==> src/rtl/slm_pkg.sv <==
// rtl/slm_pkg.sv - shared types and defaults for the SLM frame/line sequencer
package slm_pkg;

  localparam int WORD_W                  = 32;
  localparam int DEFAULT_WORDS_PER_LINE  = 40;
  localparam int DEFAULT_LINES_PER_FRAME = 1024;
  localparam int DEFAULT_RESET_HOLD      = 4;

  typedef logic [WORD_W-1:0] slm_word_t;

  typedef enum logic [1:0] {
    WAIT_FRAME = 2'd0,
    FILL       = 2'd1,
    READY      = 2'd2,
    FRAME_END  = 2'd3
  } slm_state_t;

  // Bits needed to hold values 0..max_val inclusive (never less than 1).
  function automatic int cnt_width(input int max_val);
    return (max_val < 2) ? 1 : $clog2(max_val + 1);
  endfunction

endpackage

==> src/rtl/slm_reset_stretcher.sv <==
// rtl/slm_reset_stretcher.sv - holds reset_all high for RESET_HOLD cycles after reset falls
module slm_reset_stretcher
  import slm_pkg::*;
#(
  parameter int RESET_HOLD = DEFAULT_RESET_HOLD
) (
  input  logic clk,
  input  logic reset,
  output logic reset_all
);

  localparam int HCW = cnt_width(RESET_HOLD);
  localparam logic [HCW-1:0] HOLD = HCW'(RESET_HOLD);
  localparam logic [HCW-1:0] ONE  = HCW'(1);

  logic [HCW-1:0] hold_cnt;

  // Load the hold count during reset, then count down; the last count drops reset_all.
  always_ff @(posedge clk) begin
    if (reset) begin
      hold_cnt  <= HOLD;
      reset_all <= 1'b1;
    end else if (hold_cnt > ONE) begin
      hold_cnt  <= hold_cnt - ONE;
      reset_all <= 1'b1;
    end else begin
      hold_cnt  <= '0;
      reset_all <= 1'b0;
    end
  end

endmodule

==> src/rtl/slm_timing_controller.sv <==
// rtl/slm_timing_controller.sv - moves one line at a time from dc32 to sc32 and sequences frames
module slm_timing_controller
  import slm_pkg::*;
#(
  parameter int WORDS_PER_LINE  = DEFAULT_WORDS_PER_LINE,
  parameter int LINES_PER_FRAME = DEFAULT_LINES_PER_FRAME,
  parameter int RESET_HOLD      = DEFAULT_RESET_HOLD
) (
  input  logic              fpga_clk,
  input  logic              reset,
  output logic              reset_all,
  output logic              reset_per_frame,
  output logic              buffer_switch_done,
  input  logic              dc32_fifo_full,
  input  logic              dc32_fifo_almost_empty,
  output logic              dc32_fifo_read_enable,
  input  logic [WORD_W-1:0] dc32_fifo_data_out,
  output logic              sc32_fifo_write_enable,
  output logic              sc32_fifo_read_enable,
  output logic [WORD_W-1:0] sc32_fifo_data_in,
  output logic              line_of_data_available,
  input  logic              get_next_word,
  output logic              update,
  output logic              invert
);

  localparam int WCW = cnt_width(WORDS_PER_LINE);
  localparam int LCW = cnt_width(LINES_PER_FRAME);
  localparam logic [WCW-1:0] WORDS_FULL = WCW'(WORDS_PER_LINE);
  localparam logic [WCW-1:0] WORDS_LAST = WCW'(WORDS_PER_LINE - 1);
  localparam logic [WCW-1:0] WORD_ONE   = WCW'(1);
  localparam logic [LCW-1:0] LINES_LAST = LCW'(LINES_PER_FRAME - 1);
  localparam logic [LCW-1:0] LINE_ONE   = LCW'(1);

  slm_state_t     state;
  logic [WCW-1:0] word_cnt;   // reads issued to dc32 in FILL, reads from sc32 in READY
  logic [LCW-1:0] line_cnt;   // lines completed in the current frame

  slm_reset_stretcher #(
    .RESET_HOLD(RESET_HOLD)
  ) u_reset_stretcher (
    .clk      (fpga_clk),
    .reset    (reset),
    .reset_all(reset_all)
  );

  // dc32 data arrives one cycle after the read strobe, exactly when the sc32 write fires.
  assign sc32_fifo_data_in = dc32_fifo_data_out;

  // Read dc32 only while filling, only when it has data to spare, and never past one line.
  assign dc32_fifo_read_enable = (state == FILL) && !dc32_fifo_almost_empty &&
                                 (word_cnt != WORDS_FULL);

  // The pixel driver can only pull words while a complete line is on offer.
  assign sc32_fifo_read_enable = get_next_word && line_of_data_available;

  // Line/frame sequencer: fill a line, hand it over, repeat; close the frame with update then switch.
  always_ff @(posedge fpga_clk) begin
    if (reset || reset_all) begin
      state                  <= WAIT_FRAME;
      word_cnt               <= '0;
      line_cnt               <= '0;
      sc32_fifo_write_enable <= 1'b0;
      line_of_data_available <= 1'b0;
      update                 <= 1'b0;
      reset_per_frame        <= 1'b0;
      buffer_switch_done     <= 1'b0;
      invert                 <= 1'b0;
    end else begin
      sc32_fifo_write_enable <= dc32_fifo_read_enable;
      update                 <= 1'b0;
      reset_per_frame        <= 1'b0;
      case (state)
        WAIT_FRAME: begin
          word_cnt           <= '0;
          line_cnt           <= '0;
          buffer_switch_done <= 1'b0;
          if (dc32_fifo_full) begin
            state <= FILL;
          end
        end
        FILL: begin
          if (dc32_fifo_read_enable) begin
            word_cnt <= word_cnt + WORD_ONE;
          end
          // The final write is in flight once all reads are issued; the line is complete after it.
          if (sc32_fifo_write_enable && (word_cnt == WORDS_FULL)) begin
            state                  <= READY;
            word_cnt               <= '0;
            line_of_data_available <= 1'b1;
          end
        end
        READY: begin
          if (sc32_fifo_read_enable) begin
            if (word_cnt == WORDS_LAST) begin
              word_cnt               <= '0;
              line_of_data_available <= 1'b0;
              line_cnt               <= line_cnt + LINE_ONE;
              if (line_cnt == LINES_LAST) begin
                state           <= FRAME_END;
                update          <= 1'b1;
                reset_per_frame <= 1'b1;
                invert          <= ~invert;
              end else begin
                state <= FILL;
              end
            end else begin
              word_cnt <= word_cnt + WORD_ONE;
            end
          end
        end
        FRAME_END: begin
          if (!buffer_switch_done) begin
            buffer_switch_done <= 1'b1;
          end else begin
            buffer_switch_done <= 1'b0;
            line_cnt           <= '0;
            state              <= WAIT_FRAME;
          end
        end
        default: begin
          state <= WAIT_FRAME;
        end
      endcase
    end
  end

endmodule

==> config.mk <==
export PLATFORM = asap7
export DESIGN_NAME = slm_timing_controller
export DESIGN_NICKNAME = d
export VERILOG_FILES = /design/src/rtl/slm_pkg.sv /design/src/rtl/slm_reset_stretcher.sv /design/src/rtl/slm_timing_controller.sv
export SDC_FILE = /design/constraint.sdc
export NUM_CORES = 1
export LEC_CHECK = 0
export BUFFER_PORTS_ARGS = -buffer_cell BUFx2_ASAP7_75t_R
export CORE_UTILIZATION = 50
export CORNER = WC
export DETAILED_ROUTE_END_ITERATION = 8
export PLACE_DENSITY_LB_ADDON = 0.1
export SLEW_MARGIN = 20
export SYNTH_ARGS = -nofsm -noshare
export SYNTH_HDL_FRONTEND = slang
export SYNTH_SLANG_ARGS = --single-unit
==> constraint.sdc <==
# times in ps, capacitances in fF
create_clock -name fpga_clk -period 660 [get_ports fpga_clk]
set_input_delay 66 -clock fpga_clk [delete_from_list [all_inputs] [get_ports fpga_clk]]
set_output_delay 66 -clock fpga_clk [all_outputs]
set_load 1 [all_outputs]
# Yosys cells after proc, flatten, opt, wreduce, memory -nomap -nowiden
# Index checks and enable logic that the tools add are counted.
dict set report totals {
  regBits 28
  out_inout_bits 41
}
dict set report op_classes {
  n_addsub 3
  n_lt_le_gt_ge 1
  eq_ne 13
  n_mux 25
  bitwise_logic 5
  n_reduce_logical 18
}
# cell n
set ops {}
lappend ops {{2-to-1 mux 11 bit} 3}
lappend ops {{one-hot mux 11 bit (3 select lines)} 1}
lappend ops {{2-to-1 mux 6 bit} 4}
lappend ops {{one-hot mux 6 bit (3 select lines)} 1}
lappend ops {{== test 6 bit, second input constant} 2}
lappend ops {{2-to-1 mux 2 bit} 6}
lappend ops {{AND reduction 4 bit} 3}
lappend ops {{adder 11 x 1 -> 11 bit, second input constant} 1}
lappend ops {{== test 11 x 10 -> 1 bit, second input constant} 1}
lappend ops {{!= test 2 bit, second input constant} 4}
lappend ops {{one-hot mux 2 bit (4 select lines)} 1}
lappend ops {{adder 6 x 1 -> 6 bit, second input constant} 1}
lappend ops {{2-to-1 mux 1 bit} 6}
lappend ops {{!= test 6 bit, second input constant} 1}
lappend ops {{nonzero test 3 bit} 2}
lappend ops {{inverter 1 bit} 5}
lappend ops {{AND reduction 5 bit} 1}
lappend ops {{== test 2 bit, second input constant} 2}
lappend ops {{logical AND 1 bit} 4}
lappend ops {{one-hot mux 1 bit (2 select lines)} 2}
lappend ops {{nonzero test 2 bit} 2}
lappend ops {{OR reduction 4 bit} 1}
lappend ops {{> comparator 3 x 1 -> 1 bit, second input constant} 1}
lappend ops {{2-to-1 mux 3 bit} 1}
lappend ops {{other kinds (9)} 9}

# Longest topological paths before layout
# Gate-level depths: netlist of the first run.
dict set report depth {
  ltp_word 6
  mapped_depth 9
}

# Cells and area by module
# Synthesis of the first run repeated with hierarchy kept, for this count alone.
dict set report hier_totals {
  cells_unflattened 211
  hier_area_um2 24.582
}
# module n_inst cells_each area_per_inst_um2 seq_area_each_um2
set by_module_without_submodules {}
lappend by_module_without_submodules {slm_timing_controller 1 196 22.497 6.998}
lappend by_module_without_submodules {slm_reset_stretcher 1 15 2.085 1.166}

# Worst setup path before layout of the first run
# Ideal clock, no wire load.
dict set report synth_timing {
  path_kind {flip-flop to flip-flop}
  start {register word_cnt[1]}
  end {register line_cnt[5]}
  setup_ps 27.6
  arrival_time_ps 415.3
  required_ps 632.4
  setup_slack_ps 217.1
  stages_incl_launch_ff 10
  path_buffers 3
  period_less_slack_ps 442.9
  path_cell_list {DFFHQNx1 -> BUFx6f -> NOR3x1 -> AND4x2 -> NOR3x1 -> OR3x1 -> BUFx6f -> OAI21x1 -> OA211x2 -> BUFx2}
}
dict set report synth_between {
  elab_chain_len 3
}
# item line
set synth_rtl {}
lappend synth_rtl {{start, declared} slm_timing_controller.sv:36} ;# logic [WCW-1:0] word_cnt;
lappend synth_rtl {{start signal, assigned} slm_timing_controller.sv:84} ;# word_cnt <= word_cnt + WORD_ONE;
lappend synth_rtl {{start signal, assigned} slm_timing_controller.sv:108} ;# word_cnt <= word_cnt + WORD_ONE;
lappend synth_rtl {{== test 6 bit} slm_timing_controller.sv:95} ;# if (word_cnt == WORDS_LAST) begin
lappend synth_rtl {{!= test 2 bit (no line)} -}
lappend synth_rtl {{AND reduction 4 bit (no line)} -}
lappend synth_rtl {{end signal, assigned} slm_timing_controller.sv:98} ;# line_cnt <= line_cnt + LINE_ONE;
lappend synth_rtl {{end, declared} slm_timing_controller.sv:37} ;# logic [LCW-1:0] line_cnt;
# No other way between the ends.
# A chain may end at the register's enable or synchronous reset.

# Worst setup path in the final report of the first run
dict set report layout_timing {
  start {register word_cnt[0]}
  end {register line_cnt[4]}
}
# The elaborated chain is that of the path after synthesis.

==> out/qor.yml, run 1 <==
cts:
  path_clk_slew_ps: 74
  cts_tree: "built"
  ctsResizeCount: 0
  cts_buffer_depth: 2
  root_buffer: "BUFx2"
  cts_inserted_buffers: 3
  cts_sinks: 28
  h-tree-depth: 1
  clk-insertion-delay-late_ps: 78
route:
  ant_nets: 0
  num_vias: 1481
  drt_iter0_markers: 23
  routed_wl_um: 383
  wl_per_cell_um: 1.665
  dr.pass1.iters: 3
  via_per_inst: 6.439
  drcViolationCount: 0
global_routing:
  grt_max_degree: 22
  gr-total-overflow: 0
  grt_pass1_wl_um: 618
  grt_pass1_vias: 1453
  grt_use_total_pct: 6.020
worst_setup_path:
  path_class: "reg2reg"
  worstPathArrival_ps: 557
  path_cells: "NOR3x1, AND4x2, NOR3x1, OR3x1, XOR2x2, AND2x2"
  worst_path_max_delay_cell: "DFFHQNx1"
  cp-end-kind: "flop"
  crit_top_cell: "NOR3x1"
  cp_top_family: "simple AND/OR/NAND/NOR gates"
  worst-path-buf-inv: 0
  start_kind: "flop"
  required_ps: 719
  cpPeakStageDelay_ps: 134
  cp_max_fo: 8
die:
  io_pins: 78
  start_util_pct: 51.78
  die_h_um: 8.923
  rows: 25
  fp.dieW_um: 8.923
  coreArea_sq_um: 46.29
  die-area_sq_um: 79.62
synthesis:
  synth_compound_area_share_pct: 17.46
  yosys.area_share.simple_pct: 26.64
  synth_nets: 245
  synth_seq_cells: 28
  synth_xor_area_share_pct: 2.676
  synth-adder-area-share_pct: 0
  synth_area_sq_um: 23.97
  netlist_instances: 208
  synth_area_per_cell_sq_um: 0.1152
  yosysUniqueCellTypes: 28
  ys_seq_area_share_pct: 34.06
  ys_warn_count: 1
  synth_comb_area_leader: "simple AND/OR/NAND/NOR gates"
layout:
  syn_to_final_growth_pct: -3.408
  layout_commonest_cell: "DFFHQNx1"
  fin_nets: 218
  antennaDiodeCount: 0
  multi_input_area_sq_um: 11.21
  fillCellCount: 246
  drive_above_1_share_pct: 33.89
  regArea_sq_um: 8.165
  layout_common_cells: "DFFHQNx1 (28), INVx1 (22), BUFx2 (17)"
worst_hold_path:
  worstHoldPathType: "in2reg"
timing:
  setup_tns_ps: 0
  relSlewSlack_pct: 63.69
  skew_ps: 8.361
  hold_slack_ps: 20.06
  max_freq_mhz: 2011
  fin_crit_sh_pct: 75.34
  tightest_slew_ps: 116.2
  min_period_ps: 497.2
  setup_viol: 0
  rsz0062_at_grt: "no"
  hold_viol: 0
  slew_viol_final: 0
status:
  status: "finished clean"
place:
  port_buffers: 13
  dpl.hpwl_um: 296.4
  gp_congestion: 0.5213
power:
  powerDensity_mw_per_mm2: 2777
  ir_drop_mv: 0.7364
  power_leakage_nw: 299.5
run:
  drv_cap: 0
report_power, final:
| group | switching [mW] | internal [mW] |
|---|---|---|
| clock | 0.0118 | 0.00584 |
| sequential | 0.000777 | 0.0404 |
| combinational | 0.00252 | 0.00270 |
layer usage:
layer  GRT usage (%)  wire length [um]  part of all wire (%)  vias to the layer above
M1                 -                 -                     -                      603
M2             12.69               147                    38                      758
M7                 0                 0                     0                        -
M6             1.280                 7                   1.8                        0
M3             10.88               166                    43                       55
M5             2.912                29                   7.6                       18
M4             2.361                32                   8.4                       47
flip-flops by register name (all words and copies together) (netlist names):
name / count
invert: 1
u_reset_stretcher.reset_all: 1
line_of_data_available: 1
line_cnt: 11
word_cnt: 6
sc32_fifo_write_enable: 1
update: 1
u_reset_stretcher.hold_cnt: 3
buffer_switch_done: 1
state: 2
synthesized netlist by cell type:
cell type,instances,area [sq um]
AND2x2,13,1.137
AND3x1,15,1.312
AND4x1,5,0.5103
AND4x2,1,0.1166
AND5x1,1,0.1166
AO21x1,8,0.6998
AO21x2,1,0.1021
AO221x1,1,0.1458
AO32x1,4,0.4666
AOI211x1,1,0.1750
AOI21x1,2,0.2333
BUFx2,39,2.843
BUFx3,4,0.3499
BUFx6f,3,0.4374
DFFHQNx1,28,8.165
INVx1,22,0.9623
NAND2x1,7,0.6124
NOR2x1,6,0.5249
NOR3x1,2,0.3208
OA211x2,4,0.4666
OA21x2,14,1.429
OAI21x1,4,0.4666
OR2x2,6,0.5249
OR3x1,9,0.7873
OR4x1,3,0.3062
OR5x1,1,0.1166
XNOR2x2,2,0.3208
XOR2x2,2,0.3208
tightest hold or removal path, stage by stage:
cell and delay, ps:
BUFx2 19, BUFx2 29, NOR2x1 17
cells by family after synthesis:
group           count (synthesis)
flops                          28
xor+xnor                        4
buf+inv                        68
compound gates                 39
simple gates                   69
path summary, 6_finish.rpt:
kind	startpoint	end	slack, ps	cells past startpoint
max	word_cnt[0]	line_cnt[4]	163	6
min	reset	u_reset_stretcher.hold_cnt[1]	20	3
max reg2reg	word_cnt[0]	line_cnt[4]	163	6
min reg2reg	line_of_data_available	line_of_data_available	85	1
final cells by class:
type / instances / area share [%]
Multi-Input combinational cell: 112 / 48.43
Sequential cell: 28 / 35.26
Tap cell: 50 / 6.297
Timing Repair Buffer: 14 / 4.408
Inverter: 22 / 4.156
Clock buffer: 4 / 1.448
repair_timing:
item | CTS | global route
setup buffers | 0 | 0
hold buffers | 1 | 0
hold endpoints to repair | 1 | 0
through the flow:
| step | total power [mW] | instances | instance area (sq um) | utilization [%] | worst slack [ps] |
|---|---|---|---|---|---|
| floorplan | 0.05023 | 208 | 23.97 | - | 217.1 |
| global placement | 0.04819 | 225 | 22.74 | 49.13 | 183.8 |
| detailed placement | 0.04825 | 225 | 22.74 | 49.13 | 176.4 |
| CTS | 0.06456 | 230 | 23.15 | 50.02 | 161.5 |
| global route | 0.06582 | 230 | 23.15 | 50.02 | 147.1 |
| finish | 0.06430 | 230 | 23.15 | 50.02 | 162.8 |
(Power assumes the default switching activity.)
==> run 2: changes to the inputs <==
--- a/config.mk
+++ b/config.mk
@@ -5,8 +5,9 @@
 export SDC_FILE = /design/constraint.sdc
 export NUM_CORES = 1
 export LEC_CHECK = 0
+export ABC_AREA = 1
 export BUFFER_PORTS_ARGS = -buffer_cell BUFx2_ASAP7_75t_R
-export CORE_UTILIZATION = 50
+export CORE_UTILIZATION = 46
 export CORNER = WC
 export DETAILED_ROUTE_END_ITERATION = 8
 export PLACE_DENSITY_LB_ADDON = 0.1
==> constraint.sdc (replaced) <==
# times in ps, capacitances in fF
create_clock -name fpga_clk -period 415 [get_ports fpga_clk]
set_input_delay 41.5 -clock fpga_clk [delete_from_list [all_inputs] [get_ports fpga_clk]]
set_output_delay 41.5 -clock fpga_clk [all_outputs]
set_load 1 [all_outputs]
==> out/qor.yml, run 2 <==
status:
  status: "finished clean"
timing:
  slew_viol_final: 0
  setup_slack_ps: 11.90
  rsz0062_at_grt: "yes"
  fin_crit_sh_pct: 97.13
  max_freq_mhz: 2481
  tightest_slew_ps: 83.96
  hold_viol: 0
  setup_viol: 0
  relSlewSlack_pct: 73.76
  setup_tns_ps: 0
  hold_slack_ps: 13.46
  min_period_ps: 403.1
  skew_ps: 9.572
worst_setup_path:
  path_class: "reg2reg"
  reg2reg_depth: 8
  rrSetupSlack_ps: 12
  cp-end-kind: "flop"
  reg2reg_to: "line_cnt[0]"
  timing.rr.start: "state[1]"
  worstPathArrival_ps: 470
  start_kind: "flop"
  cp_max_fo: 6
  required_ps: 482
die:
  die-area_sq_um: 94.69
  die_h_um: 9.731
  rows: 28
  start_util_pct: 47.43
  io_pins: 78
  coreArea_sq_um: 57.97
  fp.dieW_um: 9.731
cts:
  cts_tree: "built"
  path_clk_slew_ps: 73
  clk-insertion-delay-late_ps: 80
  root_buffer: "BUFx2"
  cts_inserted_buffers: 3
  cts_buffer_depth: 2
  h-tree-depth: 1
  cts_sinks: 28
synthesis:
  synth_area_per_cell_sq_um: 0.1132
  synth_nets: 280
  synth_area_sq_um: 27.50
  yosysTopAreaCell: "DFFHQNx1"
  synth_area_leaders: "DFFHQNx1 (30%), BUFx2 (9.5%), NOR2x1 (8.3%)"
  yosysUniqueCellTypes: 28
  ys_seq_area_share_pct: 29.69
  synth_seq_cells: 28
  netlist_instances: 243
  synth_common_cells: "BUFx2 (36), INVx1 (35), DFFHQNx1 (28), NOR2x1 (26), NAND2x1 (20)"
  ys_warn_count: 1
  yosysMostFrequentCell: "BUFx2"
  ys_dominant_reg_cell: "DFFHQNx1"
  synthDominantCellAreaShare_pct: 29.69
  ys_async_sr_fraction_pct: 0
layout:
  syn_to_final_growth_pct: 8.218
  fin_nets: 289
  reg.largest.list: "line_cnt (11), word_cnt (6), u_reset_stretcher.hold_cnt (3)"
  largest_register_ffs: 11
  antennaDiodeCount: 0
  layout_common_cells: "BUFx2 (41), INVx1 (34), NOR2x1 (27), DFFHQNx1 (27), NAND2x1 (19)"
  regArea_sq_um: 8.179
  design_area_sq_um: 29.76
  multi_input_area_sq_um: 14.43
  top_register: "line_cnt"
  stdcell_count: 307
  fillCellCount: 307
  drive_above_1_share_pct: 37.05
  layout_commonest_cell: "BUFx2"
worst_hold_path:
  hold_path_depth: 3
  hp-start: "reset"
  min_delay_worst_endpoint: "u_reset_stretcher.hold_cnt[2]"
  worstHoldPathType: "in2reg"
route:
  via_per_inst: 5.713
  ant_nets: 0
  routed_wl_um: 440
  drcViolationCount: 0
  dr.pass1.iters: 2
  wl_per_cell_um: 1.433
  drt_iter0_markers: 13
  num_vias: 1754
place:
  gp_congestion: 0.5272
  dpl-instance-area_sq_um: 28.21
  port_buffers: 13
  dpl.hpwl_um: 340.1
  dp_slack_ps: -13.34
  place_inst: 290
global_routing:
  grt_max_degree: 16
  grt_use_total_pct: 5.786
  gr-total-overflow: 0
  grt_pass1_wl_um: 727
  grt_pass1_vias: 1671
power:
  power_leakage_nw: 393.3
  ir_drop_mv: 1.302
  powerDensity_mw_per_mm2: 3887
run:
  drv_cap: 0
run 2: cell count changes after synthesis, sizes merged, moves of 6 or more:
cell	delta
AND4	-6
OAI21	+8
INV	+18
AOI21	+11
NOR2	+25
AND3	-10
BUF	-7
OR2	-6
NAND2	+15
run 2: what timing repair did:
action                                  4_1_cts  5_1_grt
hold endpoints to repair                      2        0
pin swaps                                     1        4
cloned                                        0        1
hold buffers                                  2        0
resized for setup                             3        3
setup buffers                                 2        8
endpoints found under the setup margin        8       10
run 2: where the power goes:
group / leakage [nW] / internal [mW] / switching, mW
clock network: 4.71 / 0.00929 / 0.0193
registers: 72.9 / 0.0655 / 0.00149
logic: 316 / 0.00904 / 0.0106
run 2: cell families (layout without fill, tap and decap cells):
kind of cell	after synthesis	in the layout	share of synthesized area, %
buffers and inverters	79	86	18.35
AOI/OAI and AO/OA	48	48	19.35
DFF	28	28	29.69
xor gates and xnor gates	3	3	1.750
and+or+nand+nor	85	86	30.86
run 2: how the worst max path moves through the flow:
stage / to / start / cells past startpoint / slack [ps]
final: line_cnt[0] / state[1] / 8 / 12
after detailed placement: line_cnt[5] / state[0] / 7 / -13
after CTS: line_cnt[9] / state[1] / 8 / -5
after floorplan: line_cnt[3] / state[1] / 8 / 0.9
after global routing: line_cnt[0] / state[1] / 8 / -7
after global placement: line_cnt[5] / state[0] / 7 / -3
run 2: critical path, cell delays in order (launching register included):
cell and delay, ps:
DFFHQNx1 111, BUFx3 41, NOR2x1 14, AND2x2 39
OR3x1 42, NOR2x1 47, NAND2x1 34, AND2x2 35
AND2x2 27
run 2: layout make-up:
type                    instances  share of cell area [%]
clock buffers                   4                   1.127
inverters                      40                   6.320
multi-input cells             137                   48.51
flip-flops and latches         28                   27.49
well taps                      56                   5.488
repair buffers                 42                   11.07
run 2: layer usage:
metal	vias up	track usage, %	share of wire [%]	wire length [um]
M4	55	2.235	8.6	38
M7	-	0	0	0
M3	66	11.20	45	199
M5	10	2.507	4.5	20
M2	886	12.08	41	181
M1	737	-	-	-
M6	0	0.3415	0.23	1
run 2: through the flow:
step           util, %  total power [mW]
2_1_floorplan        -           0.09115
3_3_place_gp     48.67           0.08745
3_5_place_dp     48.67           0.08779
4_1_cts          49.90            0.1152
5_1_grt          51.33            0.1190
6_report         51.33            0.1157
==> run 3: changes to the inputs <==
--- a/config.mk
+++ b/config.mk
@@ -5,9 +5,8 @@
 export SDC_FILE = /design/constraint.sdc
 export NUM_CORES = 1
 export LEC_CHECK = 0
-export ABC_AREA = 1
-export BUFFER_PORTS_ARGS = -buffer_cell BUFx2_ASAP7_75t_R
-export CORE_UTILIZATION = 46
+export BUFFER_PORTS_ARGS = -buffer_cell BUFx4_ASAP7_75t_R
+export CORE_UTILIZATION = 45
 export CORNER = WC
 export DETAILED_ROUTE_END_ITERATION = 8
 export PLACE_DENSITY_LB_ADDON = 0.1
==> out/qor.yml, run 3 (same netlist as run 1, synthesis figures left out) <==
timing:
  setup_tns_ps: -126.6
  setup_viol: 13
  fin_crit_sh_pct: 104.7
  hold_viol: 0
  max_freq_mhz: 2301
  relSlewSlack_pct: 72.10
  skew_ps: 8.627
  rsz0062_at_grt: "yes"
  hold_slack_ps: 11.63
  setup_slack_ps: -19.66
  tightest_slew_ps: 89.28
  min_period_ps: 434.7
  slew_viol_final: 0
worst_hold_path:
  hp-start: "get_next_word"
  min_delay_worst_endpoint: "line_of_data_available"
  hold_path_depth: 3
  worstHoldPathType: "in2reg"
layout:
  fin_nets: 250
  antennaDiodeCount: 0
  reg.largest.list: "line_cnt (11), word_cnt (6), u_reset_stretcher.hold_cnt (3)"
  syn_to_final_growth_pct: 10.40
  layout_commonest_cell: "BUFx2"
  layout_common_cells: "BUFx2 (29), DFFHQNx1 (28), INVx1 (22)"
  drive_above_1_share_pct: 45.28
  largest_register_ffs: 11
  top_register: "line_cnt"
worst_setup_path:
  start_kind: "flop"
  critPathLaunch: "word_cnt[0]"
  worst_path_max_delay_cell: "DFFHQNx1"
  reg2reg_to: "line_cnt[2]"
  cp_max_fo: 6
  path_class: "reg2reg"
  cpPeakStageDelay_ps: 123
  reg2reg_depth: 6
  worstPathArrival_ps: 493
  path_cells: "NOR3x2, AND4x2, NOR3x2, OR4x1, XOR2x2, AND2x2"
  crit_top_cell: "NOR3x2"
  required_ps: 474
  rrSetupSlack_ps: -20
  timing.rr.start: "word_cnt[0]"
  cp-end-kind: "flop"
cts:
  cts_inserted_buffers: 3
  cts_tree: "built"
  clk-insertion-delay-late_ps: 78
  h-tree-depth: 1
  root_buffer: "BUFx2"
  cts_sinks: 28
  cts_buffer_depth: 2
  path_clk_slew_ps: 75
route:
  dr.pass1.iters: 2
  ant_nets: 0
  drcViolationCount: 0
  via_per_inst: 6.261
  routed_wl_um: 408
  num_vias: 1653
  drt_iter0_markers: 28
  wl_per_cell_um: 1.545
global_routing:
  grt_pass1_vias: 1657
  gr-total-overflow: 0
  grt_max_degree: 17
  grt_use_total_pct: 6.023
  grt_pass1_wl_um: 696
die:
  die-area_sq_um: 86.45
  rows: 26
  die_h_um: 9.298
  coreArea_sq_um: 50.80
  io_pins: 78
  start_util_pct: 47.19
  fp.dieW_um: 9.298
place:
  port_buffers: 13
  dpl.hpwl_um: 317.5
  gp_congestion: 0.5256
power:
  ir_drop_mv: 1.176
  power_leakage_nw: 393.3
  powerDensity_mw_per_mm2: 3904
  p_total_mw: 0.1033
status:
  status: "finished with violations"
  violations: "negative setup slack"
run:
  drv_cap: 0
-- run 3: cell types whose count changed in the layout (fill, tap and decap cells not counted), moves of 6 or more --
cell     change
NOR2x1      -21
BUFx2       -12
BUFx4       +12
INVx1       -12
NAND2x1     -12
AOI21x1     -11
AND3x1      +10
OAI21x1      -8
OR2x2        +6
-- run 3: worst max path at each step --
stage                  endpoint  cells after the start
floorplan           line_cnt[5]                      9
global placement       state[0]                      6
detailed placement     state[0]                      6
CTS                    state[0]                      6
global route        line_cnt[6]                      7
finish              line_cnt[2]                      6
-- run 3: final cells by class --
cell class                 instances  area [sq um]
fill                             283         24.33
inverter                          22        0.9623
clock buffer                       4        0.3353
timing repair buffer              46         3.937
multi-input combinational        112         11.55
sequential                        28         8.165
tap                               52         1.516
-- run 3: report_power, final --
group	switching [mW]	internal [mW]	leakage (nW)
clock	0.0187	0.00929	4.71
sequential	0.00119	0.0642	72.3
combinational	0.00435	0.00511	316
total	0.0243	0.0787	393
-- run 3: repair_timing --
| action | CTS | global route |
|---|---|---|
| setup buffers | 2 | 4 |
| gates resized for setup | 2 | 4 |
| pin swaps | 13 | 6 |
| hold buffers | 2 | 0 |
| cloned | 0 | 0 |
| hold endpoints to repair | 2 | 0 |
| setup endpoints to repair | 12 | 19 |
-- run 3: metrics by stage --
step / setup slack (ps) / std cells / cell area, sq um / utilization (%)
finish: -19.66 / 264 / 26.46 / 52.10
global route: -31.70 / 264 / 26.46 / 52.10
CTS: -19.66 / 260 / 26.04 / 51.26
detailed placement: -15.07 / 252 / 25.37 / 49.94
global placement: -10.49 / 252 / 25.37 / 49.94
floorplan: -14.69 / 208 / 24.25 / -
-- run 3: worst max-delay path, delay by kind of cell, from the launching register on --
kind	cells	cell delay, ps
flops	1	123
simple gates	5	234
xor+xnor	1	57
-- run 3: per-layer routing --
layer	GRT usage (%)	wire (um)
M7	0	0
M6	0.3805	2
M5	3.573	31
M4	1.219	22
M3	12.20	203
M2	12.14	149
